## src/rtl/pipeline_hazard_controller_if.sv

```systemverilog
// Hazard-controller bundle: ID/EX hazard sources and memory busywaits in,
// per-stage hold/bubble controls and performance counters out.
interface pipeline_hazard_controller_if #(
  parameter int CNT_W = 32
);
  logic [4:0]       ID_RS1;
  logic [4:0]       ID_RS2;
  logic             ID_USES_RS1;
  logic             ID_USES_RS2;
  logic [4:0]       EX_RD;
  logic             EX_MEM_READ;
  logic             EX_BRANCH_TAKEN;
  logic             EX_MD_START;
  logic             IMEM_BUSYWAIT;
  logic             DMEM_BUSYWAIT;
  logic             PC_STALL;
  logic             IF_ID_STALL;
  logic             ID_EX_STALL;
  logic             EX_MEM_STALL;
  logic             MEM_WB_STALL;
  logic             IF_ID_FLUSH;
  logic             ID_EX_FLUSH;
  logic             EX_MEM_FLUSH;
  logic             MD_BUSY;
  logic [CNT_W-1:0] STALL_COUNT;
  logic [CNT_W-1:0] FLUSH_COUNT;

  modport master (
    output ID_RS1, ID_RS2, ID_USES_RS1, ID_USES_RS2, EX_RD, EX_MEM_READ,
           EX_BRANCH_TAKEN, EX_MD_START, IMEM_BUSYWAIT, DMEM_BUSYWAIT,
    input  PC_STALL, IF_ID_STALL, ID_EX_STALL, EX_MEM_STALL, MEM_WB_STALL,
           IF_ID_FLUSH, ID_EX_FLUSH, EX_MEM_FLUSH, MD_BUSY, STALL_COUNT, FLUSH_COUNT
  );

  modport slave (
    input  ID_RS1, ID_RS2, ID_USES_RS1, ID_USES_RS2, EX_RD, EX_MEM_READ,
           EX_BRANCH_TAKEN, EX_MD_START, IMEM_BUSYWAIT, DMEM_BUSYWAIT,
    output PC_STALL, IF_ID_STALL, ID_EX_STALL, EX_MEM_STALL, MEM_WB_STALL,
           IF_ID_FLUSH, ID_EX_FLUSH, EX_MEM_FLUSH, MD_BUSY, STALL_COUNT, FLUSH_COUNT
  );
endinterface

```

## src/rtl/pipeline_hazard_controller.sv

```systemverilog
// Stall/flush scheduler for the 5-stage pipeline: memory wait > mul/div > taken
// branch > load-use, with a small FSM sequencing multi-cycle mul/div in EX.
module pipeline_hazard_controller #(
  parameter int MD_LATENCY = 4,
  parameter int CNT_W      = 32
) (
  input logic                        CLK,
  input logic                        RESET,
  pipeline_hazard_controller_if.slave hz
);

  localparam int MD_CNT_W = (MD_LATENCY > 2) ? $clog2(MD_LATENCY) : 1;
  localparam logic MD_MULTI = (MD_LATENCY > 1);
  localparam logic [MD_CNT_W-1:0] MD_ZERO = {MD_CNT_W{1'b0}};
  localparam logic [MD_CNT_W-1:0] MD_ONE = MD_CNT_W'(1);
  localparam logic [MD_CNT_W-1:0] MD_RELOAD = (MD_LATENCY > 1) ? MD_CNT_W'(MD_LATENCY - 2) : MD_ZERO;
  localparam logic [CNT_W-1:0] CNT_ZERO = {CNT_W{1'b0}};
  localparam logic [CNT_W-1:0] CNT_ONE = CNT_W'(1);

  typedef enum logic [0:0] {
    RUN     = 1'b0,
    MD_WAIT = 1'b1
  } md_state_e;

  md_state_e           state_r;
  md_state_e           state_nxt_s;
  logic [MD_CNT_W-1:0] md_cnt_r;
  logic [MD_CNT_W-1:0] md_cnt_nxt_s;
  logic [CNT_W-1:0]    stall_cnt_r;
  logic [CNT_W-1:0]    flush_cnt_r;

  logic mem_wait_s;
  logic load_use_s;
  logic md_stall_s;
  logic branch_flush_s;
  logic pc_stall_s;
  logic if_id_stall_s;
  logic id_ex_stall_s;
  logic ex_mem_stall_s;
  logic mem_wb_stall_s;
  logic if_id_flush_s;
  logic id_ex_flush_s;
  logic ex_mem_flush_s;
  logic md_busy_s;

  // Hazard source decode
  always_comb begin
    mem_wait_s = hz.IMEM_BUSYWAIT | hz.DMEM_BUSYWAIT;
    load_use_s = hz.EX_MEM_READ & (hz.EX_RD != 5'd0) &
                 ((hz.ID_USES_RS1 & (hz.ID_RS1 == hz.EX_RD)) |
                  (hz.ID_USES_RS2 & (hz.ID_RS2 == hz.EX_RD)));
    md_stall_s = 1'b0;
    case (state_r)
      RUN:     md_stall_s = hz.EX_MD_START & MD_MULTI;
      MD_WAIT: md_stall_s = (md_cnt_r != MD_ZERO);
      default: md_stall_s = 1'b0;
    endcase
  end

  // Prioritised stall/flush outputs; reset forces bubbles into every stage
  always_comb begin
    pc_stall_s     = 1'b0;
    if_id_stall_s  = 1'b0;
    id_ex_stall_s  = 1'b0;
    ex_mem_stall_s = 1'b0;
    mem_wb_stall_s = 1'b0;
    if_id_flush_s  = 1'b0;
    id_ex_flush_s  = 1'b0;
    ex_mem_flush_s = 1'b0;
    branch_flush_s = 1'b0;
    md_busy_s      = 1'b0;
    if (RESET) begin
      if_id_flush_s  = 1'b1;
      id_ex_flush_s  = 1'b1;
      ex_mem_flush_s = 1'b1;
    end else begin
      md_busy_s = (state_r == MD_WAIT);
      if (mem_wait_s) begin
        pc_stall_s     = 1'b1;
        if_id_stall_s  = 1'b1;
        id_ex_stall_s  = 1'b1;
        ex_mem_stall_s = 1'b1;
        mem_wb_stall_s = 1'b1;
      end else if (md_stall_s) begin
        // Older instructions keep draining while the op sits in EX
        pc_stall_s     = 1'b1;
        if_id_stall_s  = 1'b1;
        id_ex_stall_s  = 1'b1;
        ex_mem_flush_s = 1'b1;
      end else if (hz.EX_BRANCH_TAKEN) begin
        if_id_flush_s  = 1'b1;
        id_ex_flush_s  = 1'b1;
        branch_flush_s = 1'b1;
      end else if (load_use_s) begin
        pc_stall_s     = 1'b1;
        if_id_stall_s  = 1'b1;
        id_ex_flush_s  = 1'b1;
      end else begin
        pc_stall_s     = 1'b0;
      end
    end
  end

  // Mul/div sequencing; everything freezes while a memory is busy
  always_comb begin
    state_nxt_s  = state_r;
    md_cnt_nxt_s = md_cnt_r;
    if (mem_wait_s) begin
      state_nxt_s  = state_r;
      md_cnt_nxt_s = md_cnt_r;
    end else begin
      case (state_r)
        RUN: begin
          if (hz.EX_MD_START && MD_MULTI) begin
            state_nxt_s  = MD_WAIT;
            md_cnt_nxt_s = MD_RELOAD;
          end else begin
            state_nxt_s  = RUN;
          end
        end
        MD_WAIT: begin
          if (md_cnt_r != MD_ZERO) begin
            md_cnt_nxt_s = md_cnt_r - MD_ONE;
          end else begin
            state_nxt_s  = RUN;
          end
        end
        default: begin
          state_nxt_s  = RUN;
          md_cnt_nxt_s = MD_ZERO;
        end
      endcase
    end
  end

  // FSM state register
  always_ff @(posedge CLK) begin
    if (RESET) begin
      state_r  <= RUN;
      md_cnt_r <= MD_ZERO;
    end else begin
      state_r  <= state_nxt_s;
      md_cnt_r <= md_cnt_nxt_s;
    end
  end

  // Performance counters, wrapping naturally at 2^CNT_W
  always_ff @(posedge CLK) begin
    if (RESET) begin
      stall_cnt_r <= CNT_ZERO;
      flush_cnt_r <= CNT_ZERO;
    end else begin
      if (pc_stall_s) begin
        stall_cnt_r <= stall_cnt_r + CNT_ONE;
      end
      if (branch_flush_s) begin
        flush_cnt_r <= flush_cnt_r + CNT_ONE;
      end
    end
  end

  assign hz.PC_STALL     = pc_stall_s;
  assign hz.IF_ID_STALL  = if_id_stall_s;
  assign hz.ID_EX_STALL  = id_ex_stall_s;
  assign hz.EX_MEM_STALL = ex_mem_stall_s;
  assign hz.MEM_WB_STALL = mem_wb_stall_s;
  assign hz.IF_ID_FLUSH  = if_id_flush_s;
  assign hz.ID_EX_FLUSH  = id_ex_flush_s;
  assign hz.EX_MEM_FLUSH = ex_mem_flush_s;
  assign hz.MD_BUSY      = md_busy_s;
  assign hz.STALL_COUNT  = stall_cnt_r;
  assign hz.FLUSH_COUNT  = flush_cnt_r;

endmodule

```

## src/flat_wrapper.sv

```systemverilog
// flat-port wrapper written by rule: the top's interface ports become plain ports
module pipeline_hazard_controller_flat 
#(
  parameter int MD_LATENCY = 4,
  parameter int CNT_W      = 32
)
  (CLK, RESET, hz_ID_RS1, hz_ID_RS2, hz_ID_USES_RS1, hz_ID_USES_RS2, hz_EX_RD, hz_EX_MEM_READ, hz_EX_BRANCH_TAKEN, hz_EX_MD_START, hz_IMEM_BUSYWAIT, hz_DMEM_BUSYWAIT, hz_PC_STALL, hz_IF_ID_STALL, hz_ID_EX_STALL, hz_EX_MEM_STALL, hz_MEM_WB_STALL, hz_IF_ID_FLUSH, hz_ID_EX_FLUSH, hz_EX_MEM_FLUSH, hz_MD_BUSY, hz_STALL_COUNT, hz_FLUSH_COUNT);
  pipeline_hazard_controller_if #(.CNT_W(CNT_W)) hz_i ();
  input logic CLK;
  input logic RESET;
  input wire logic [$bits(hz_i.ID_RS1)-1:0] hz_ID_RS1;
  input wire logic [$bits(hz_i.ID_RS2)-1:0] hz_ID_RS2;
  input wire logic [$bits(hz_i.ID_USES_RS1)-1:0] hz_ID_USES_RS1;
  input wire logic [$bits(hz_i.ID_USES_RS2)-1:0] hz_ID_USES_RS2;
  input wire logic [$bits(hz_i.EX_RD)-1:0] hz_EX_RD;
  input wire logic [$bits(hz_i.EX_MEM_READ)-1:0] hz_EX_MEM_READ;
  input wire logic [$bits(hz_i.EX_BRANCH_TAKEN)-1:0] hz_EX_BRANCH_TAKEN;
  input wire logic [$bits(hz_i.EX_MD_START)-1:0] hz_EX_MD_START;
  input wire logic [$bits(hz_i.IMEM_BUSYWAIT)-1:0] hz_IMEM_BUSYWAIT;
  input wire logic [$bits(hz_i.DMEM_BUSYWAIT)-1:0] hz_DMEM_BUSYWAIT;
  output wire logic [$bits(hz_i.PC_STALL)-1:0] hz_PC_STALL;
  output wire logic [$bits(hz_i.IF_ID_STALL)-1:0] hz_IF_ID_STALL;
  output wire logic [$bits(hz_i.ID_EX_STALL)-1:0] hz_ID_EX_STALL;
  output wire logic [$bits(hz_i.EX_MEM_STALL)-1:0] hz_EX_MEM_STALL;
  output wire logic [$bits(hz_i.MEM_WB_STALL)-1:0] hz_MEM_WB_STALL;
  output wire logic [$bits(hz_i.IF_ID_FLUSH)-1:0] hz_IF_ID_FLUSH;
  output wire logic [$bits(hz_i.ID_EX_FLUSH)-1:0] hz_ID_EX_FLUSH;
  output wire logic [$bits(hz_i.EX_MEM_FLUSH)-1:0] hz_EX_MEM_FLUSH;
  output wire logic [$bits(hz_i.MD_BUSY)-1:0] hz_MD_BUSY;
  output wire logic [$bits(hz_i.STALL_COUNT)-1:0] hz_STALL_COUNT;
  output wire logic [$bits(hz_i.FLUSH_COUNT)-1:0] hz_FLUSH_COUNT;
  assign hz_i.ID_RS1 = hz_ID_RS1;
  assign hz_i.ID_RS2 = hz_ID_RS2;
  assign hz_i.ID_USES_RS1 = hz_ID_USES_RS1;
  assign hz_i.ID_USES_RS2 = hz_ID_USES_RS2;
  assign hz_i.EX_RD = hz_EX_RD;
  assign hz_i.EX_MEM_READ = hz_EX_MEM_READ;
  assign hz_i.EX_BRANCH_TAKEN = hz_EX_BRANCH_TAKEN;
  assign hz_i.EX_MD_START = hz_EX_MD_START;
  assign hz_i.IMEM_BUSYWAIT = hz_IMEM_BUSYWAIT;
  assign hz_i.DMEM_BUSYWAIT = hz_DMEM_BUSYWAIT;
  assign hz_PC_STALL = hz_i.PC_STALL;
  assign hz_IF_ID_STALL = hz_i.IF_ID_STALL;
  assign hz_ID_EX_STALL = hz_i.ID_EX_STALL;
  assign hz_EX_MEM_STALL = hz_i.EX_MEM_STALL;
  assign hz_MEM_WB_STALL = hz_i.MEM_WB_STALL;
  assign hz_IF_ID_FLUSH = hz_i.IF_ID_FLUSH;
  assign hz_ID_EX_FLUSH = hz_i.ID_EX_FLUSH;
  assign hz_EX_MEM_FLUSH = hz_i.EX_MEM_FLUSH;
  assign hz_MD_BUSY = hz_i.MD_BUSY;
  assign hz_STALL_COUNT = hz_i.STALL_COUNT;
  assign hz_FLUSH_COUNT = hz_i.FLUSH_COUNT;
  pipeline_hazard_controller #(.MD_LATENCY(MD_LATENCY), .CNT_W(CNT_W)) u_core (.CLK(CLK), .RESET(RESET), .hz(hz_i));
endmodule
```

## config.mk

```make
export PLATFORM = ihp-sg13g2
export DESIGN_NAME = pipeline_hazard_controller_flat
export DESIGN_NICKNAME = d
export VERILOG_FILES = /design/src/rtl/pipeline_hazard_controller_if.sv /design/src/rtl/pipeline_hazard_controller.sv /design/src/flat_wrapper.sv
export SDC_FILE = /design/constraint.sdc
export NUM_CORES = 1
export LEC_CHECK = 0
export ABC_AREA = 1
export BUFFER_PORTS_ARGS = -buffer_cell sg13g2_buf_2
export CORE_ASPECT_RATIO = 0.75
export CORE_MARGIN = 18
export CORE_UTILIZATION = 59
export CTS_BUF_LIST = sg13g2_buf_2
export CTS_CLUSTER_DIAMETER = 30
export DETAILED_ROUTE_END_ITERATION = 8
export PLACE_DENSITY = 0.89
export SYNTH_ARGS = -nofsm -noshare
export SYNTH_HDL_FRONTEND = slang
export SYNTH_SLANG_ARGS = --single-unit
```

## constraint.sdc

```tcl
create_clock -name CLK -period 4.6 [get_ports CLK]
set_clock_uncertainty 0.1 [all_clocks]
set_input_delay 0.46 -clock CLK [delete_from_list [all_inputs] [get_ports CLK]]
set_output_delay 0.46 -clock CLK [all_outputs]
set_load 0.02 [all_outputs]
```

## ihp-sg13g2_excerpts/config.mk

```make
# From ihp-sg13g2/config.mk (excerpt)
# The design's config.mk overrides what is set with ?=.
export DONT_USE_CELLS += \
sg13g2_lgcp_1 \
sg13g2_sighold \
sg13g2_slgcp_1 \
sg13g2_dfrbp_2
export IO_PLACER_V ?= Metal2
export IO_PLACER_H ?= Metal3
export MIN_ROUTING_LAYER    ?= Metal2
export MAX_ROUTING_LAYER    ?= Metal5
```

## ihp-sg13g2_excerpts/tech.lef

```lef
# From ihp-sg13g2/lef/sg13g2_tech.lef (excerpt)
LAYER Metal1
  TYPE ROUTING ;
  DIRECTION HORIZONTAL ;
  PITCH 0.42 ;
  WIDTH 0.16 ;
END Metal1
LAYER Metal2
  TYPE ROUTING ;
  DIRECTION VERTICAL ;
  PITCH 0.48 ;
  WIDTH 0.20 ;
END Metal2
LAYER Metal3
  TYPE ROUTING ;
  DIRECTION HORIZONTAL ;
  PITCH 0.42 ;
  WIDTH 0.20 ;
END Metal3
LAYER Metal4
  TYPE ROUTING ;
  DIRECTION VERTICAL ;
  PITCH 0.48 ;
  WIDTH 0.20 ;
END Metal4
LAYER Metal5
  TYPE ROUTING ;
  DIRECTION HORIZONTAL ;
  PITCH 0.42 ;
  WIDTH 0.20 ;
END Metal5
# From ihp-sg13g2/lef/sg13g2_stdcell.lef (excerpt)
SITE CoreSite
  CLASS CORE ;
  SIZE 0.48 BY 3.78 ;
END CoreSite
```

## ihp-sg13g2_excerpts/setRC.tcl

```tcl
# From ihp-sg13g2/setRC.tcl (excerpt)
# kohm/um and pF/um, for estimates until the routed wires are extracted.
set_layer_rc -layer Metal2 -resistance 2.53519E-03 -capacitance 1.69121E-04
set_layer_rc -layer Metal3 -resistance 1.54329E-03 -capacitance 1.82832E-04
set_layer_rc -layer Metal4 -resistance 6.31424E-04 -capacitance 1.66454E-04
set_layer_rc -layer Metal5 -resistance 6.84051E-04 -capacitance 8.57431E-05
set_wire_rc -signal -resistance 2.07259E-03 -capacitance 1.73072E-04
set_wire_rc -clock -resistance 2.48603E-03 -capacitance 1.44812E-04
```

## ihp-sg13g2_excerpts/cells.lib

```liberty
/* Parts of the Liberty data used for synthesis and timing (excerpt, values as in the source). It
   holds, for a selection of cell families, the type with the most instances after synthesis (run
   1). It also covers part of the worst setup path after synthesis (run 1). Some of that path's arcs
   have their delay table, in full. Where several tables fit an arc's edges, the slowest sets its
   delay; tables that set no delay on this path are left out. The other tables are samples, cut to
   their first index points. Other cells, attributes and tables are omitted. */
/* ihp-sg13g2/lib/sg13g2_stdcell_typ_1p20V_25C.lib */
library (sg13g2_stdcell_typ_1p20V_25C) {
  delay_model : table_lookup;
  capacitive_load_unit (1,pf);
  leakage_power_unit : "1pW";
  time_unit : "1ns";
  voltage_unit : "1V";
  nom_temperature : 25;
  nom_voltage : 1.2;
  operating_conditions (sg13g2_stdcell_typ_1p20V_25C) {
    process : 1;
    temperature : 25;
    voltage : 1.2;
  }
  power_lut_template (POWER_7x7ds1) {
    variable_1 : input_transition_time;
    variable_2 : total_output_net_capacitance;
  }
  lu_table_template (TIMING_DELAY_7x7ds1) {
    variable_1 : input_net_transition;
    variable_2 : total_output_net_capacitance;
  }
  power_lut_template (passive_POWER_7x1ds1) {
    variable_1 : input_transition_time;
  }
  cell (sg13g2_a21oi_2) {
    area : 14.5152;
    pin (Y) {
      direction : "output";
      function : "!((A1*A2)+B1)";
      timing () {
        related_pin : "B1";
        timing_sense : negative_unate;
        timing_type : combinational;
        when : "(A1 * !A2)";
        cell_rise (TIMING_DELAY_7x7ds1) {
          index_1 ("0.0186, 0.0966, 0.174, 0.3294, 0.6408, 1.263, 2.5074");
          index_2 ("0.001, 0.0468, 0.078, 0.1296, 0.216, 0.36, 0.6");
          values ( \
            "0.0401992, 0.177198, 0.267732, 0.416975, 0.666553, 1.08196, 1.77466", \
            "0.0660543, 0.212434, 0.303201, 0.452871, 0.702881, 1.11871, 1.81278", \
            "0.0811689, 0.246335, 0.338157, 0.487712, 0.737717, 1.15453, 1.84717", \
            "0.101726, 0.305888, 0.406276, 0.560024, 0.810386, 1.22611, 1.91903", \
            "0.129708, 0.396979, 0.519972, 0.694218, 0.957056, 1.37613, 2.06865", \
            "0.166471, 0.522301, 0.680492, 0.899651, 1.20706, 1.66057, 2.36242", \
            "0.214104, 0.6855, 0.900527, 1.18816, 1.58371, 2.13, 2.91472" \
          );
        }
      }
    }
    pin (A1) {
      direction : "input";
      capacitance : 0.00581304;
      rise_capacitance : 0.00575811;
      fall_capacitance : 0.00586796;
    }
    pin (A2) {
      direction : "input";
      capacitance : 0.00608028;
      rise_capacitance : 0.00617136;
      fall_capacitance : 0.0059892;
    }
    pin (B1) {
      direction : "input";
      capacitance : 0.00564011;
      rise_capacitance : 0.00578165;
      fall_capacitance : 0.00549856;
    }
  }
  cell (sg13g2_dfrbpq_1) {
    area : 48.9888;
    cell_leakage_power : 510.516;
    pin (Q) {
      direction : "output";
      function : "IQ";
    }
    pin (CLK) {
      direction : "input";
      capacitance : 0.00276968;
      rise_capacitance : 0.00296935;
      fall_capacitance : 0.00253673;
      internal_power () {
        rise_power (passive_POWER_7x1ds1) {
          index_1 ("0.0186, 0.0966, 0.174");
          values ( \
            "0.0110468, 0.0106605, 0.0106869" \
          );
        }
      }
    }
    pin (D) {
      direction : "input";
      capacitance : 0.00141962;
      rise_capacitance : 0.00140953;
      fall_capacitance : 0.00142972;
    }
    pin (RESET_B) {
      direction : "input";
      capacitance : 0.00508666;
      rise_capacitance : 0.00509659;
      fall_capacitance : 0.00507838;
    }
    ff (IQ,IQN) {
      clear : "RESET_B'";
      clocked_on : "CLK";
      next_state : "D";
    }
  }
  cell (sg13g2_inv_1) {
    area : 5.4432;
    cell_leakage_power : 63.0032;
    pin (Y) {
      direction : "output";
      function : "!(A)";
    }
    pin (A) {
      direction : "input";
      capacitance : 0.00286745;
      rise_capacitance : 0.0029192;
      fall_capacitance : 0.00281571;
    }
  }
  cell (sg13g2_nand2_1) {
    area : 7.2576;
    cell_leakage_power : 81.2456;
    pin (Y) {
      direction : "output";
      function : "!(A*B)";
    }
    pin (A) {
      direction : "input";
      capacitance : 0.00288593;
      rise_capacitance : 0.00292764;
      fall_capacitance : 0.00284422;
    }
    pin (B) {
      direction : "input";
      capacitance : 0.00297812;
      rise_capacitance : 0.00309603;
      fall_capacitance : 0.0028602;
    }
  }
  cell (sg13g2_nor2_1) {
    area : 7.2576;
    cell_leakage_power : 82.9235;
    pin (Y) {
      direction : "output";
      function : "!(A+B)";
      internal_power () {
        related_pin : "B";
        rise_power (POWER_7x7ds1) {
          index_1 ("0.0186, 0.0966");
          index_2 ("0.001, 0.0234");
          values ( \
            "0.00214703, 0.00254861", \
            "0.00206685, 0.00230515" \
          );
        }
      }
    }
    pin (A) {
      direction : "input";
      capacitance : 0.00304068;
      rise_capacitance : 0.00301218;
      fall_capacitance : 0.00306918;
    }
    pin (B) {
      direction : "input";
      capacitance : 0.00291906;
      rise_capacitance : 0.00299277;
      fall_capacitance : 0.00284534;
    }
  }
  cell (sg13g2_nor2b_1) {
    area : 9.072;
    pin (Y) {
      direction : "output";
      function : "!(A+!B_N)";
      timing () {
        related_pin : "B_N";
        timing_sense : positive_unate;
        timing_type : combinational;
        cell_rise (TIMING_DELAY_7x7ds1) {
          index_1 ("0.0186, 0.0966, 0.174, 0.3294, 0.6408, 1.263, 2.5074");
          index_2 ("0.001, 0.0234, 0.039, 0.0648, 0.108, 0.18, 0.3");
          values ( \
            "0.0718906, 0.203199, 0.292994, 0.441362, 0.689935, 1.10338, 1.79305", \
            "0.105429, 0.236985, 0.327056, 0.475574, 0.724119, 1.13847, 1.82787", \
            "0.126989, 0.258726, 0.348764, 0.49739, 0.746092, 1.15988, 1.85035", \
            "0.15766, 0.290193, 0.380441, 0.529099, 0.777586, 1.19165, 1.88131", \
            "0.199678, 0.335331, 0.425212, 0.574097, 0.822785, 1.23694, 1.92687", \
            "0.257633, 0.399417, 0.489182, 0.638048, 0.887326, 1.3009, 1.99071", \
            "0.33249, 0.488753, 0.578974, 0.728364, 0.977157, 1.39116, 2.08124" \
          );
        }
      }
    }
    pin (A) {
      direction : "input";
      capacitance : 0.00292348;
      rise_capacitance : 0.00299738;
      fall_capacitance : 0.00284958;
    }
    pin (B_N) {
      direction : "input";
      capacitance : 0.00226593;
      rise_capacitance : 0.00229613;
      fall_capacitance : 0.00223574;
    }
  }
}
```

-- Word level (Yosys, flattened, before mapping)
Index checks and enable logic that the tools add are counted.
- output and inout port bits: 73
- bits of input ports: 24
- bits in registers: 67
- $add $sub $neg: 3
- bitwise logic cells: 8
- equality and inequality tests: 4
- reduce and logical (&&, ||, !) cells: 3
- multiplexer cells: 29
- operators by type and width (operator ; number):
    $add 32x1->32 const B ; 2
    $mux 1 ; 24
    $eq 5x5->1 ; 2
    $reduce_bool 5->1 ; 1
    $and 1x1->1 ; 4
    $mux 2 ; 2
    $ne 2x2->1 const B ; 2
    $pmux 1 s2 ; 2
    $pmux 2 s2 ; 1
    $reduce_and 3->1 ; 1
    $not 1->1 ; 2
    $or 1x1->1 ; 2
    $reduce_bool 2->1 ; 1
    $sub 2x1->2 const B ; 1

-- Longest topological paths before layout
Gate-level depths: netlist (run 1).
- depth after elaboration: 9
- mapped depth: 21
- depth with buffers taken out: 21

-- Worst setup path before layout (run 1)
OpenSTA, ideal clock, no wires.
- kind: input -> register
- start point: in hz_EX_MD_START
- end point: reg u_core.stall_cnt_r[31], in the netlist u_core.hz.STALL_COUNT[31]
- stages on the path: 15
- path slack: 2.002 ns
- data required time: 4.380 ns
- data arrival time: 2.377 ns
- path buffers: 0
- path through: nor2b_1 -> nor3_2 -> nand2_1 -> nand2_1 -> a21oi_2 -> nand3_1 -> nor3_2 -> nand4_1 -> nor3_2 -> nand4_1 -> nor3_2 -> nand3_1 -> nand2_1 -> nand2_1 -> nor2b_1
- longest elaborated chain between the ends: 4
- RTL lines (what ; RTL line ; RTL):
    start: declaration ; flat_wrapper.sv:18 ; input wire logic [$bits(hz_i.EX_MD_START)-1:0] hz_EX_MD_START;
    $pmux 1 s2 ; pipeline_hazard_controller.sv:53 ; case (state_r)
    $mux 1 (3 in series) ; n/a ;
    named net hz_IF_ID_STALL ; flat_wrapper.sv:22 ; output wire logic [$bits(hz_i.IF_ID_STALL)-1:0] hz_IF_ID_STALL;
    end signal: assignment ; pipeline_hazard_controller.sv:154 ; stall_cnt_r <= stall_cnt_r + CNT_ONE;
    end: declaration ; pipeline_hazard_controller.sv:29 ; logic [CNT_W-1:0] stall_cnt_r;
The timed path passes the listed nets, and every way through them passes these cells.
A chain may end at the register's enable or synchronous reset.

-- Final worst setup path (run 1)
- start point: in hz_IMEM_BUSYWAIT
- end point: reg u_core.flush_cnt_r[31], in the netlist u_core.hz.FLUSH_COUNT[31]
- longest elaborated chain between the ends: 3
- RTL lines (what ; RTL line ; RTL):
    start: declaration ; flat_wrapper.sv:19 ; input wire logic [$bits(hz_i.IMEM_BUSYWAIT)-1:0] hz_IMEM_BUSYWAIT;
    $or 1x1->1 ; pipeline_hazard_controller.sv:48 ; mem_wait_s = hz.IMEM_BUSYWAIT | hz.DMEM_BUSYWAIT;
    $mux 1 ; pipeline_hazard_controller.sv:78 ; if (mem_wait_s) begin
    $mux 1 ; pipeline_hazard_controller.sv:72 ; if (RESET) begin
    end signal: assignment ; pipeline_hazard_controller.sv:157 ; flush_cnt_r <= flush_cnt_r + CNT_ONE;
    end: declaration ; pipeline_hazard_controller.sv:30 ; logic [CNT_W-1:0] flush_cnt_r;
No other way between the ends.

-- The excerpt's cells in the synthesized netlist (run 1)
- cells by type (library cell ; number ; area (um^2)):
    nor2_1 ; 84 ; 609.6
    inv_1 ; 79 ; 430.0
    dfrbpq_1 ; 67 ; 3282.2
    nand2_1 ; 60 ; 435.5
    nor2b_1 ; 8 ; 72.6
    a21oi_2 ; 1 ; 14.5
    types not in the excerpt (17) ; 148 ; 1451.5
    all cells ; 447 ; 6295.9

-- Slew, load and delay along the worst setup path after synthesis (run 1)
OpenSTA, ideal clock, no wires.
- kind: input -> register
- arrival at the input port: 0.4600 ns
- arcs (library cell ; pins ; edges ; input transition (ns) ; load (pF) ; cell delay (ns)):
    nor2b_1 ; B_N -> Y ; rise -> rise ; 0.0000 ; 0.0113 ; 0.1242
    nor3_2 ; A -> Y ; rise -> fall ; 0.1128 ; 0.0202 ; 0.0921
    nand2_1 ; A -> Y ; fall -> rise ; 0.0634 ; 0.0155 ; 0.0842
    nand2_1 ; A -> Y ; rise -> fall ; 0.0784 ; 0.0318 ; 0.1906
    a21oi_2 ; B1 -> Y ; fall -> rise ; 0.1928 ; 0.0341 ; 0.2065
    nand3_1 ; A -> Y ; rise -> fall ; 0.1845 ; 0.0111 ; 0.1631
    nor3_2 ; C -> Y ; fall -> rise ; 0.1371 ; 0.0118 ; 0.1295
    nand4_1 ; A -> Y ; rise -> fall ; 0.1249 ; 0.0111 ; 0.1761
    nor3_2 ; C -> Y ; fall -> rise ; 0.1664 ; 0.0148 ; 0.1509
    nand4_1 ; A -> Y ; rise -> fall ; 0.1455 ; 0.0111 ; 0.1828
    nor3_2 ; C -> Y ; fall -> rise ; 0.1694 ; 0.0174 ; 0.1646
    nand3_1 ; A -> Y ; rise -> fall ; 0.1606 ; 0.0057 ; 0.1168
    nand2_1 ; A -> Y ; fall -> rise ; 0.0934 ; 0.0029 ; 0.0502
    nand2_1 ; A -> Y ; rise -> fall ; 0.0380 ; 0.0028 ; 0.0440
    nor2b_1 ; A -> Y ; fall -> rise ; 0.0326 ; 0.0014 ; 0.0419
- data arrival time: 2.3775 ns
- data required time: 4.3798 ns
- path slack: 2.0024 ns

==> results of run 1 <==
==> cell usage in the layout (no fill, tap or decap), drive strengths merged <==
| cell type | synthesis | layout |
|---|---|---|
| nand2b | 3 | 3 |
| tiehi | 1 | 67 |
| inv | 79 | 92 |
| nor2b | 8 | 8 |
| or2 | 2 | 2 |
| a22oi | 1 | 1 |
| and2 | 5 | 5 |
| nand4 | 11 | 11 |
| nor2 | 84 | 84 |
| xor2 | 4 | 4 |
| dfrbpq | 67 | 67 |
| a221oi | 2 | 2 |
| a21oi | 11 | 11 |
| nor4 | 3 | 3 |
| nor3 | 70 | 70 |
| xnor2 | 1 | 1 |
| buf | 9 | 123 |
| nand2 | 60 | 60 |
| o21ai | 5 | 5 |
| and3 | 1 | 1 |
| nand3 | 20 | 20 |
==> worst max path at each step <==
stage / slack (ns) / endpoint
5_1_grt: 1.62 / u_core.hz.FLUSH_COUNT[31]
3_5_place_dp: 1.59 / u_core.hz.FLUSH_COUNT[31]
3_3_place_gp: 1.79 / u_core.hz.FLUSH_COUNT[31]
4_1_cts: 1.95 / u_core.hz.FLUSH_COUNT[31]
2_1_floorplan: 2.00 / u_core.hz.STALL_COUNT[31]
6_report: 1.93 / u_core.hz.FLUSH_COUNT[31]
==> registers in the layout, indices dropped and copies added, names as in the netlist <==
signal                 cells
u_core.hz.STALL_COUNT     32
u_core.md_cnt_r            2
u_core.state_r             1
u_core.hz.FLUSH_COUNT     32
==> worst max-delay path, delay by kind of cell <==
kind	cells	cell delay [ns]
buf+inv	1	0.06
simple gates	14	2.26
==> area by class of cell <==
class / instances / area [um^2]
Sequential cell: 67 / 3280
Multi-Input combinational cell: 291 / 2510
Fill cell: 496 / 2470
Timing Repair Buffer: 106 / 943
Tie cell: 67 / 486
Inverter: 79 / 430
Clock buffer: 17 / 154
Clock inverter: 13 / 70.8
==> metal layers <==
layer,wire [um],GRT usage
Metal2,6770,0.232
Metal3,5750,0.148
Metal4,375,0.00141
Metal5,0,0
==> cells by family (layout without fill, tap and decap cells) <==
group,Yosys count,after routing,synth area share
AOI/OAI and AO/OA,19,19,0.0303
other,1,67,0.00115
xor gates and xnor gates,5,5,0.0115
buffers and inverters,88,215,0.0787
and+or+nand+nor,267,267,0.357
DFF,67,67,0.521
==> per-stage QoR <==
| stage | instance area (um^2) | power [mW] | setup slack [ns] |
|---|---|---|---|
| 3_3_place_gp | 7650 | 0.847 | 1.79 |
| 4_1_cts | 7880 | 1.06 | 1.95 |
| 6_report | 7880 | 1.05 | 1.93 |
| 3_5_place_dp | 7650 | 0.849 | 1.59 |
| 5_1_grt | 7880 | 1.09 | 1.62 |
| 2_1_floorplan | 6770 | 0.829 | 2.00 |
==> where the power goes <==
group / internal, mW / switching [mW]
Clock: 0.0802 / 0.138
Combinational: 0.0168 / 0.0324
Sequential: 0.785 / 0.00158
Total: 0.882 / 0.172
==> impl_metrics.env, run 1 <==
export IMPL_worstReg2RegEnd="u_core.hz.FLUSH_COUNT[31]"
export IMPL_wl_per_cell_um=20.2
export IMPL_drt_iter0_drc=156
export IMPL_hp_start="RESET"
export IMPL_numCtsBuffers=17
export IMPL_slew_viol_final=0
export IMPL_drtAntennaViolNets=0
export IMPL_critPathArrivalTime_ns=2.78
export IMPL_max_stage_delay_ns=0.26
export IMPL_route_vias_total=3324
export IMPL_drv_fanout=1
export IMPL_ys_seq_elements=67
export IMPL_globalplace_congestion=0.504
export IMPL_grt_pass1_wl_um=20500
export IMPL_die_height_um=125
export IMPL_netlist_area_leader_share=0.521
export IMPL_grt_start_max_net_pins=17
export IMPL_startpoint="hz_IMEM_BUSYWAIT"
export IMPL_cts_buffer_depth=2
export IMPL_violations="max-fanout violations"
export IMPL_layout_nets=653
export IMPL_die_x_um=155
export IMPL_layout_drive_gt1_share=0.191
export IMPL_rows=23
export IMPL_ioPinCount=97
export IMPL_tightest_slew_ns=0.263
export IMPL_clk_pin_slew_ns=0.06
export IMPL_whs_endpoint="u_core.state_r"
export IMPL_cp_max_fo=6
export IMPL_hold_depth=2
export IMPL_drc=0
export IMPL_hp_class="input pin to flip-flop"
export IMPL_taps=0
export IMPL_ff2ff_setup_slack_ns=1.93
export IMPL_syn2layout_area_growth_pct=25.1
export IMPL_first_global_vias=3270
export IMPL_initial_core_util=0.608
export IMPL_syn_area_um2=6300
export IMPL_h_tree_depth=4
export IMPL_yosys_area_top_type="dfrbpq_1"
export IMPL_clk_latency_ns=0.33
export IMPL_slew_headroom=0.895
export IMPL_ys_seq_area_frac=0.521
export IMPL_power_density_nw_per_um2=134
export IMPL_reg2reg_from="u_core.state_r"
export IMPL_synthFlopType="dfrbpq_1"
export IMPL_dr_pass1_iters=4
export IMPL_cts_repair_timing_setup_buffer_count=0
export IMPL_min_period_over_period=0.581
export IMPL_critPathCaptureType="flip-flop"
export IMPL_yosys_top_cells_count="84 x nor2_1, 79 x inv_1, 67 x dfrbpq_1"
export IMPL_fin_setup_tns_ns=0
export IMPL_vias_per_cell=5.19
export IMPL_p_leak_nw=186
export IMPL_place_hpwl_um=10600
export IMPL_antenna_found_initial=0
export IMPL_grt_usage=0.0929
export IMPL_fin_util=0.761
export IMPL_hold_viol_final=0
export IMPL_max_freq_mhz=374
export IMPL_ys_types=23
export IMPL_ys_top_cells_by_area="dfrbpq_1 52%, nor2_1 9.7%, nor3_1 8.9%"
export IMPL_io_buffers=96
export IMPL_cts_hold_buf=0
export IMPL_core_um2=10300
export IMPL_dieArea_um2=19500
export IMPL_gr_total_overflow=0
export IMPL_cpMostUsedCell="nor3_2"
export IMPL_slowest_stage="nand4_1"
export IMPL_dp_cells=610
export IMPL_setup_viol=0
export IMPL_antenna_cells=0
export IMPL_syn_avg_cell_area_um2=14.1
export IMPL_critPathLaunchType="input pin"
export IMPL_worst_setup_path_type="input pin to flip-flop"
export IMPL_cts_tree="done"
export IMPL_rsz0062_at_grt="false"
export IMPL_crit_chain="buf_2, or2_1, nor3_2, nand4_1, nor3_2, nand4_1, nor3_2, nand4_1, nor3_2, nand4_1, nor3_2, nand3_1, nand2_1, nand2_1, nor2_1"
export IMPL_reg2reg_depth=14
export IMPL_cts_resized=0
export IMPL_root_buffer="buf_2"
export IMPL_drt_total_wl_um=12900
export IMPL_max_vdd_ir_drop_v=0.00176
export IMPL_hold_slack_ns=0.209
export IMPL_fin_cells=640
export IMPL_status="finished with violations"
export IMPL_yosys_warnings=1
export IMPL_period_needed_ns=2.67
export IMPL_drv_cap=0
export IMPL_syn_inst=447
export IMPL_worstPathRequired_ns=4.71
export IMPL_yosysMostFrequentCell="nor2_1"
export IMPL_cts_sinks=67
(Power assumes the default switching activity.)
==> inputs of run 2 (changes only) <==
- ABC_AREA: 1 -> 0
- CORE_UTILIZATION: 59 -> 51
- PLACE_DENSITY: 0.89 -> 0.8
- clock period: 4.6 -> 2.31 ns (I/O delays scaled with it)
==> impl_metrics.env, run 2 <==
export IMPL_startpoint="u_core.hz.STALL_COUNT[5]"
export IMPL_dr_pass1_iters=4
export IMPL_design_area_um2=8520
export IMPL_worstPathRequired_ns=2.41
export IMPL_clk_pin_slew_ns=0.06
export IMPL_max_vdd_ir_drop_v=0.00295
export IMPL_wl_per_cell_um=23.0
export IMPL_hold_viol_final=0
export IMPL_slew_viol_final=0
export IMPL_core_um2=13300
export IMPL_power_internal_mw=1.77
export IMPL_p_seq_frac=0.736
export IMPL_yosysMostFrequentCell="dfrbpq_1"
export IMPL_drv_cap=0
export IMPL_switching_share=0.172
export IMPL_dp_slack_ns=0.433
export IMPL_ys_seq_area_frac=0.465
export IMPL_root_buffer="buf_2"
export IMPL_gr_total_overflow=0
export IMPL_syn_inst=429
export IMPL_layout_drive_gt1_share=0.198
export IMPL_slew_headroom=0.848
export IMPL_ys_types=34
export IMPL_yosys_top_cells_count="67 x dfrbpq_1, 49 x nor2_1, 33 x nand3_1, 33 x xor2_1, 24 x a21oi_1"
export IMPL_p_leak_nw=329
export IMPL_die_x_um=172
export IMPL_cts_hold_buf=0
export IMPL_drt_total_wl_um=14300
export IMPL_reg2reg_from="u_core.hz.STALL_COUNT[5]"
export IMPL_dieArea_um2=23700
export IMPL_ioPinCount=97
export IMPL_io_buffers=96
export IMPL_synthFlopType="dfrbpq_1"
export IMPL_critPathLaunchType="flip-flop"
export IMPL_clk_latency_ns=0.33
export IMPL_dr_wl_metal3_um=6170
export IMPL_rsz0062_at_grt="false"
export IMPL_place_hpwl_um=11500
export IMPL_syn_avg_cell_area_um2=16.5
export IMPL_netlist_area_leader_share=0.465
export IMPL_antenna_cells=0
export IMPL_violations="max-fanout violations"
export IMPL_grt_usage=0.0820
export IMPL_hp_class="input pin to flip-flop"
export IMPL_final_common_cell="buf_2"
export IMPL_cts_tree="done"
export IMPL_period_needed_ns=1.89
export IMPL_metal2_length_um=7820
export IMPL_p_sw_mw=0.369
export IMPL_max_stage_delay_ns=0.36
export IMPL_max_freq_mhz=528
export IMPL_min_period_over_period=0.819
export IMPL_cp_max_fo=8
export IMPL_worst_setup_path_type="flip-flop to flip-flop"
export IMPL_final_cell_mix="113 x buf_2, 67 x dfrbpq_1, 67 x tiehi"
export IMPL_cpMostUsedCell="buf_1"
export IMPL_drt_iter0_drc=267
export IMPL_cts_resized=0
export IMPL_first_global_vias=3464
export IMPL_slowest_stage="nand4_1"
export IMPL_crit_chain="and4_1, nand3_1, nor3_1, nand4_1, buf_1, buf_1, or3_1, a21oi_1"
export IMPL_ys_seq_elements=67
export IMPL_tightest_slew_ns=0.381
export IMPL_grt_pass1_wl_um=22200
export IMPL_numCtsBuffers=17
export IMPL_antenna_found_initial=0
export IMPL_wl_metal4_um=304
export IMPL_drc=0
export IMPL_pwr_share_clk=0.206
export IMPL_fin_setup_tns_ns=0
export IMPL_setup_viol=0
export IMPL_ys_top_cells_by_area="dfrbpq_1 46%, xor2_1 6.8%, nor2_1 5.0%"
export IMPL_vias_per_cell=5.53
export IMPL_power_density_nw_per_um2=251
export IMPL_syn_area_um2=7060
export IMPL_cts_repair_timing_setup_buffer_count=0
export IMPL_taps=0
export IMPL_critPathCaptureType="flip-flop"
export IMPL_route_vias_total=3437
export IMPL_combPwrFrac=0.058
export IMPL_drv_fanout=1
export IMPL_drtAntennaViolNets=0
export IMPL_hp_start="RESET"
export IMPL_post_dp_cell_area_um2=8300
export IMPL_globalplace_congestion=0.559
export IMPL_h_tree_depth=4
export IMPL_status="finished with violations"
export IMPL_syn2layout_area_growth_pct=20.7
export IMPL_yosys_area_top_type="dfrbpq_1"
export IMPL_layout_nets=634
export IMPL_yosys_warnings=1
export IMPL_fin_ws_ns=0.417
export IMPL_grt_start_max_net_pins=17
export IMPL_die_height_um=138
export IMPL_initial_core_util=0.531
export IMPL_rows=26
export IMPL_critPathArrivalTime_ns=2.00
export IMPL_cts_buffer_depth=2
export IMPL_cts_sinks=67
-- run 2: changes by cell type after synthesis, sizes merged, moves of 15 or more --
cell / delta
a21o: +23
a21oi: +15
buf: +23
inv: -61
nand2: -45
nor2: -32
nor3: -59
o21ai: +15
xor2: +29
-- run 2: area by class of cell --
cell class	instances	area (um^2)
Clock buffer	17	154
Clock inverter	13	70.8
Timing Repair Buffer	128	1100
Multi-Input combinational cell	311	3330
Fill cell	725	4780
Tie cell	67	486
Inverter	18	98.0
Sequential cell	67	3280
-- run 2: power groups by stage --
stage          Clock [mW]  Combinational [mW]  Sequential [mW]
6_report            0.441               0.124             1.57
5_1_grt             0.503               0.138             1.57
4_1_cts             0.452               0.123             1.57
3_5_place_dp            0               0.123             1.60
3_3_place_gp            0               0.120             1.60
2_1_floorplan           0              0.0773             1.60
-- run 2: path summary, 6_finish.rpt --
| check | cells past startpoint | slack, ns | end |
|---|---|---|---|
| max | 8 | 0.42 | u_core.hz.STALL_COUNT[26] |
| min | 4 | 0.06 | u_core.hz.STALL_COUNT[0] |
| max reg2reg | 8 | 0.42 | u_core.hz.STALL_COUNT[26] |
| min reg2reg | 1 | 0.24 | u_core.hz.STALL_COUNT[6] |
-- run 2: metrics by stage --
stage               hold WS (ns)   util  power, mW  cells
global placement           0.199  0.624       1.72    591
CTS                       0.0454  0.641       2.15    621
finish                    0.0615  0.641       2.14    621
floorplan                  0.207      -       1.68    495
global route              0.0354  0.641       2.21    621
detailed placement         0.216  0.624       1.72    591
-- run 2: per-layer routing --
metal | GRT usage | up-vias | share of wire
Metal5 | 0 | - | 0
Metal1 | - | 1840 | -
Metal3 | 0.128 | 78 | 0.43
Metal2 | 0.207 | 1519 | 0.55
Metal4 | 0 | 0 | 0.021
-- run 2: logic make-up (layout without fill, tap and decap cells) --
logic type,count (synthesis),after routing,synth area share
flops,67,67,0.465
xor+xnor,42,42,0.0863
compound gates,70,70,0.104
buf+inv,50,176,0.0632
simple gates,191,191,0.261
mux,8,8,0.0205
other cells,1,67,0.00103
-- run 2: worst max-delay path, delay by kind of cell, from the launching register on --
kind / cells / cell delay [ns]
compound gates: 1 / 0.07
flops: 1 / 0.23
buf+inv: 2 / 0.28
simple gates: 5 / 1.08
==> inputs of run 3 (changes only) <==
- CORE_UTILIZATION: 51 -> 56
- PLACE_DENSITY: 0.8 -> 0.83
- clock period: 2.31 -> 2 ns (I/O delays scaled with it)
==> impl_metrics.env, run 3 (synthesized netlist as in run 2, its figures left out) <==
export IMPL_status="finished with violations"
export IMPL_violations="max-fanout violations"
export IMPL_layout_drive_gt1_share=0.204
export IMPL_numCtsBuffers=17
export IMPL_cp_top_family="buffers and inverters"
export IMPL_vias_per_cell=5.52
export IMPL_period_needed_ns=1.85
export IMPL_drt_iter0_drc=203
export IMPL_p_sw_mw=0.427
export IMPL_rsz0062_at_grt="false"
export IMPL_grt_usage=0.0873
export IMPL_die_x_um=166
export IMPL_cts_sinks=67
export IMPL_dr_pass1_iters=4
export IMPL_min_period_over_period=0.923
export IMPL_drt_total_wl_um=14100
export IMPL_fin_setup_tns_ns=0
export IMPL_initial_core_util=0.579
export IMPL_critPathArrivalTime_ns=1.55
export IMPL_cts_tree="done"
export IMPL_taps=0
export IMPL_globalplace_congestion=0.566
export IMPL_die_height_um=133
export IMPL_final_cell_mix="116 x buf_2, 67 x dfrbpq_1, 67 x tiehi"
export IMPL_setup_viol=0
export IMPL_grt_start_max_net_pins=17
export IMPL_io_buffers=96
export IMPL_drv_cap=0
export IMPL_rows=25
export IMPL_drv_fanout=1
export IMPL_slowest_stage="dlygate4sd3_1"
export IMPL_cts_buffer_depth=2
export IMPL_antenna_found_initial=0
export IMPL_whs_endpoint="u_core.hz.FLUSH_COUNT[0]"
export IMPL_fillers=594
export IMPL_drc=0
export IMPL_max_stage_delay_ns=0.36
export IMPL_p_seq_frac=0.734
export IMPL_hold_viol_final=0
export IMPL_worstPathRequired_ns=1.70
export IMPL_route_vias_total=3457
export IMPL_hold_depth=5
export IMPL_combPwrFrac=0.060
export IMPL_crit_chain="dlygate4sd3_1, buf_2, buf_1, buf_1, buf_1, buf_1, nor2_1, buf_2"
export IMPL_cp_num_cells=8
export IMPL_worst_setup_path_type="input pin to output port"
export IMPL_hp_class="input pin to flip-flop"
export IMPL_reg2reg_from="u_core.state_r"
export IMPL_core_um2=12200
export IMPL_place_hpwl_um=11200
export IMPL_pwr_share_clk=0.206
export IMPL_h_tree_depth=4
export IMPL_switching_share=0.173
export IMPL_critPathCaptureType="output port"
export IMPL_worst_path_buf_inv=7
export IMPL_drtAntennaViolNets=0
export IMPL_worstReg2RegEnd="u_core.hz.STALL_COUNT[16]"
export IMPL_tightest_slew_ns=0.388
export IMPL_dieArea_um2=22100
export IMPL_p_leak_nw=263
export IMPL_first_global_vias=3463
export IMPL_critPathLaunchType="input pin"
export IMPL_ioPinCount=97
export IMPL_layout_nets=639
export IMPL_ff2ff_setup_slack_ns=0.28
export IMPL_max_freq_mhz=541
export IMPL_hp_start="hz_EX_BRANCH_TAKEN"
export IMPL_root_buffer="buf_2"
export IMPL_final_common_cell="buf_2"
export IMPL_antenna_cells=0
export IMPL_cts_resized=0
export IMPL_cp_max_fo=7
export IMPL_slew_viol_final=0
export IMPL_gr_total_overflow=0
export IMPL_cpMostUsedCell="buf_1"
export IMPL_clk_pin_slew_ns=0.07
export IMPL_slew_headroom=0.845
export IMPL_syn2layout_area_growth_pct=21.7
export IMPL_fin_cells=626
export IMPL_dp_cells=593
export IMPL_wl_per_cell_um=22.5
export IMPL_power_density_nw_per_um2=288
export IMPL_reg2reg_depth=8
export IMPL_max_vdd_ir_drop_v=0.00251
export IMPL_power_internal_mw=2.05
export IMPL_grt_pass1_wl_um=22200
export IMPL_clk_latency_ns=0.32
## run 3: cell count changes in the layout (fill, tap and decap cells not counted), sizes merged
cell,before,now
buf,145,149
dlygate4sd3,0,1
## run 3: power by group through the flow
stage / Combinational (mW) / Clock [mW] / Sequential (mW)
6_report: 0.148 / 0.509 / 1.82
3_3_place_gp: 0.140 / 0 / 1.85
2_1_floorplan: 0.0893 / 0 / 1.85
3_5_place_dp: 0.144 / 0 / 1.85
4_1_cts: 0.145 / 0.522 / 1.82
5_1_grt: 0.163 / 0.576 / 1.81
## run 3: worst register-to-register path: cells and delay by family, from the launching register on
kind | cells | stage delay (ns)
compound gates | 3 | 0.39
simple gates | 3 | 0.53
flops | 1 | 0.27
buf+inv | 2 | 0.33
## run 3: layout make-up
type                            count  area (um^2)  share of cell area
Clock inverter                     13         70.8             0.00823
Clock buffer                       17          154              0.0179
Inverter                           18         98.0              0.0114
Sequential cell                    67         3280               0.382
Tie cell                           67          486              0.0566
Timing Repair Buffer              133         1180               0.137
Multi-Input combinational cell    311         3330               0.387
## run 3: timing repair
item                                    in CTS  in global routing
endpoints found under the setup margin       0                  3
hold buffers                                 1                  0
hold endpoints to repair                     2                  0
setup buffers                                0                  2
## run 3: worst max-delay path by stage
stage / slack [ns] / start / end
after floorplan: 0.50 / u_core.hz.STALL_COUNT[11] / u_core.hz.STALL_COUNT[31]
after global placement: 0.23 / u_core.hz.STALL_COUNT[6] / u_core.hz.STALL_COUNT[23]
after detailed placement: 0.18 / u_core.hz.STALL_COUNT[6] / u_core.hz.STALL_COUNT[23]
after CTS: 0.16 / u_core.state_r / hz_PC_STALL
after global routing: 0.01 / u_core.state_r / hz_PC_STALL
final: 0.15 / RESET / hz_MEM_WB_STALL
## run 3: through the flow
stage	setup WS (ns)	utilization	cell area (um^2)	hold slack (ns)	total power, mW
after floorplan	0.501	-	7540	0.207	1.94
after global placement	0.230	0.683	8330	0.200	1.99
after detailed placement	0.182	0.683	8330	0.220	1.99
after CTS	0.164	0.703	8570	0.0560	2.48
after global routing	0.0115	0.705	8600	0.0323	2.55
final	0.153	0.705	8600	0.0730	2.47
## run 3: per-layer routing
layer	track usage	up-vias	wire, um
Metal5	0	-	0
Metal4	0.000848	0	392
Metal3	0.124	78	5880
Metal2	0.241	1525	7790
Metal1	-	1854	-
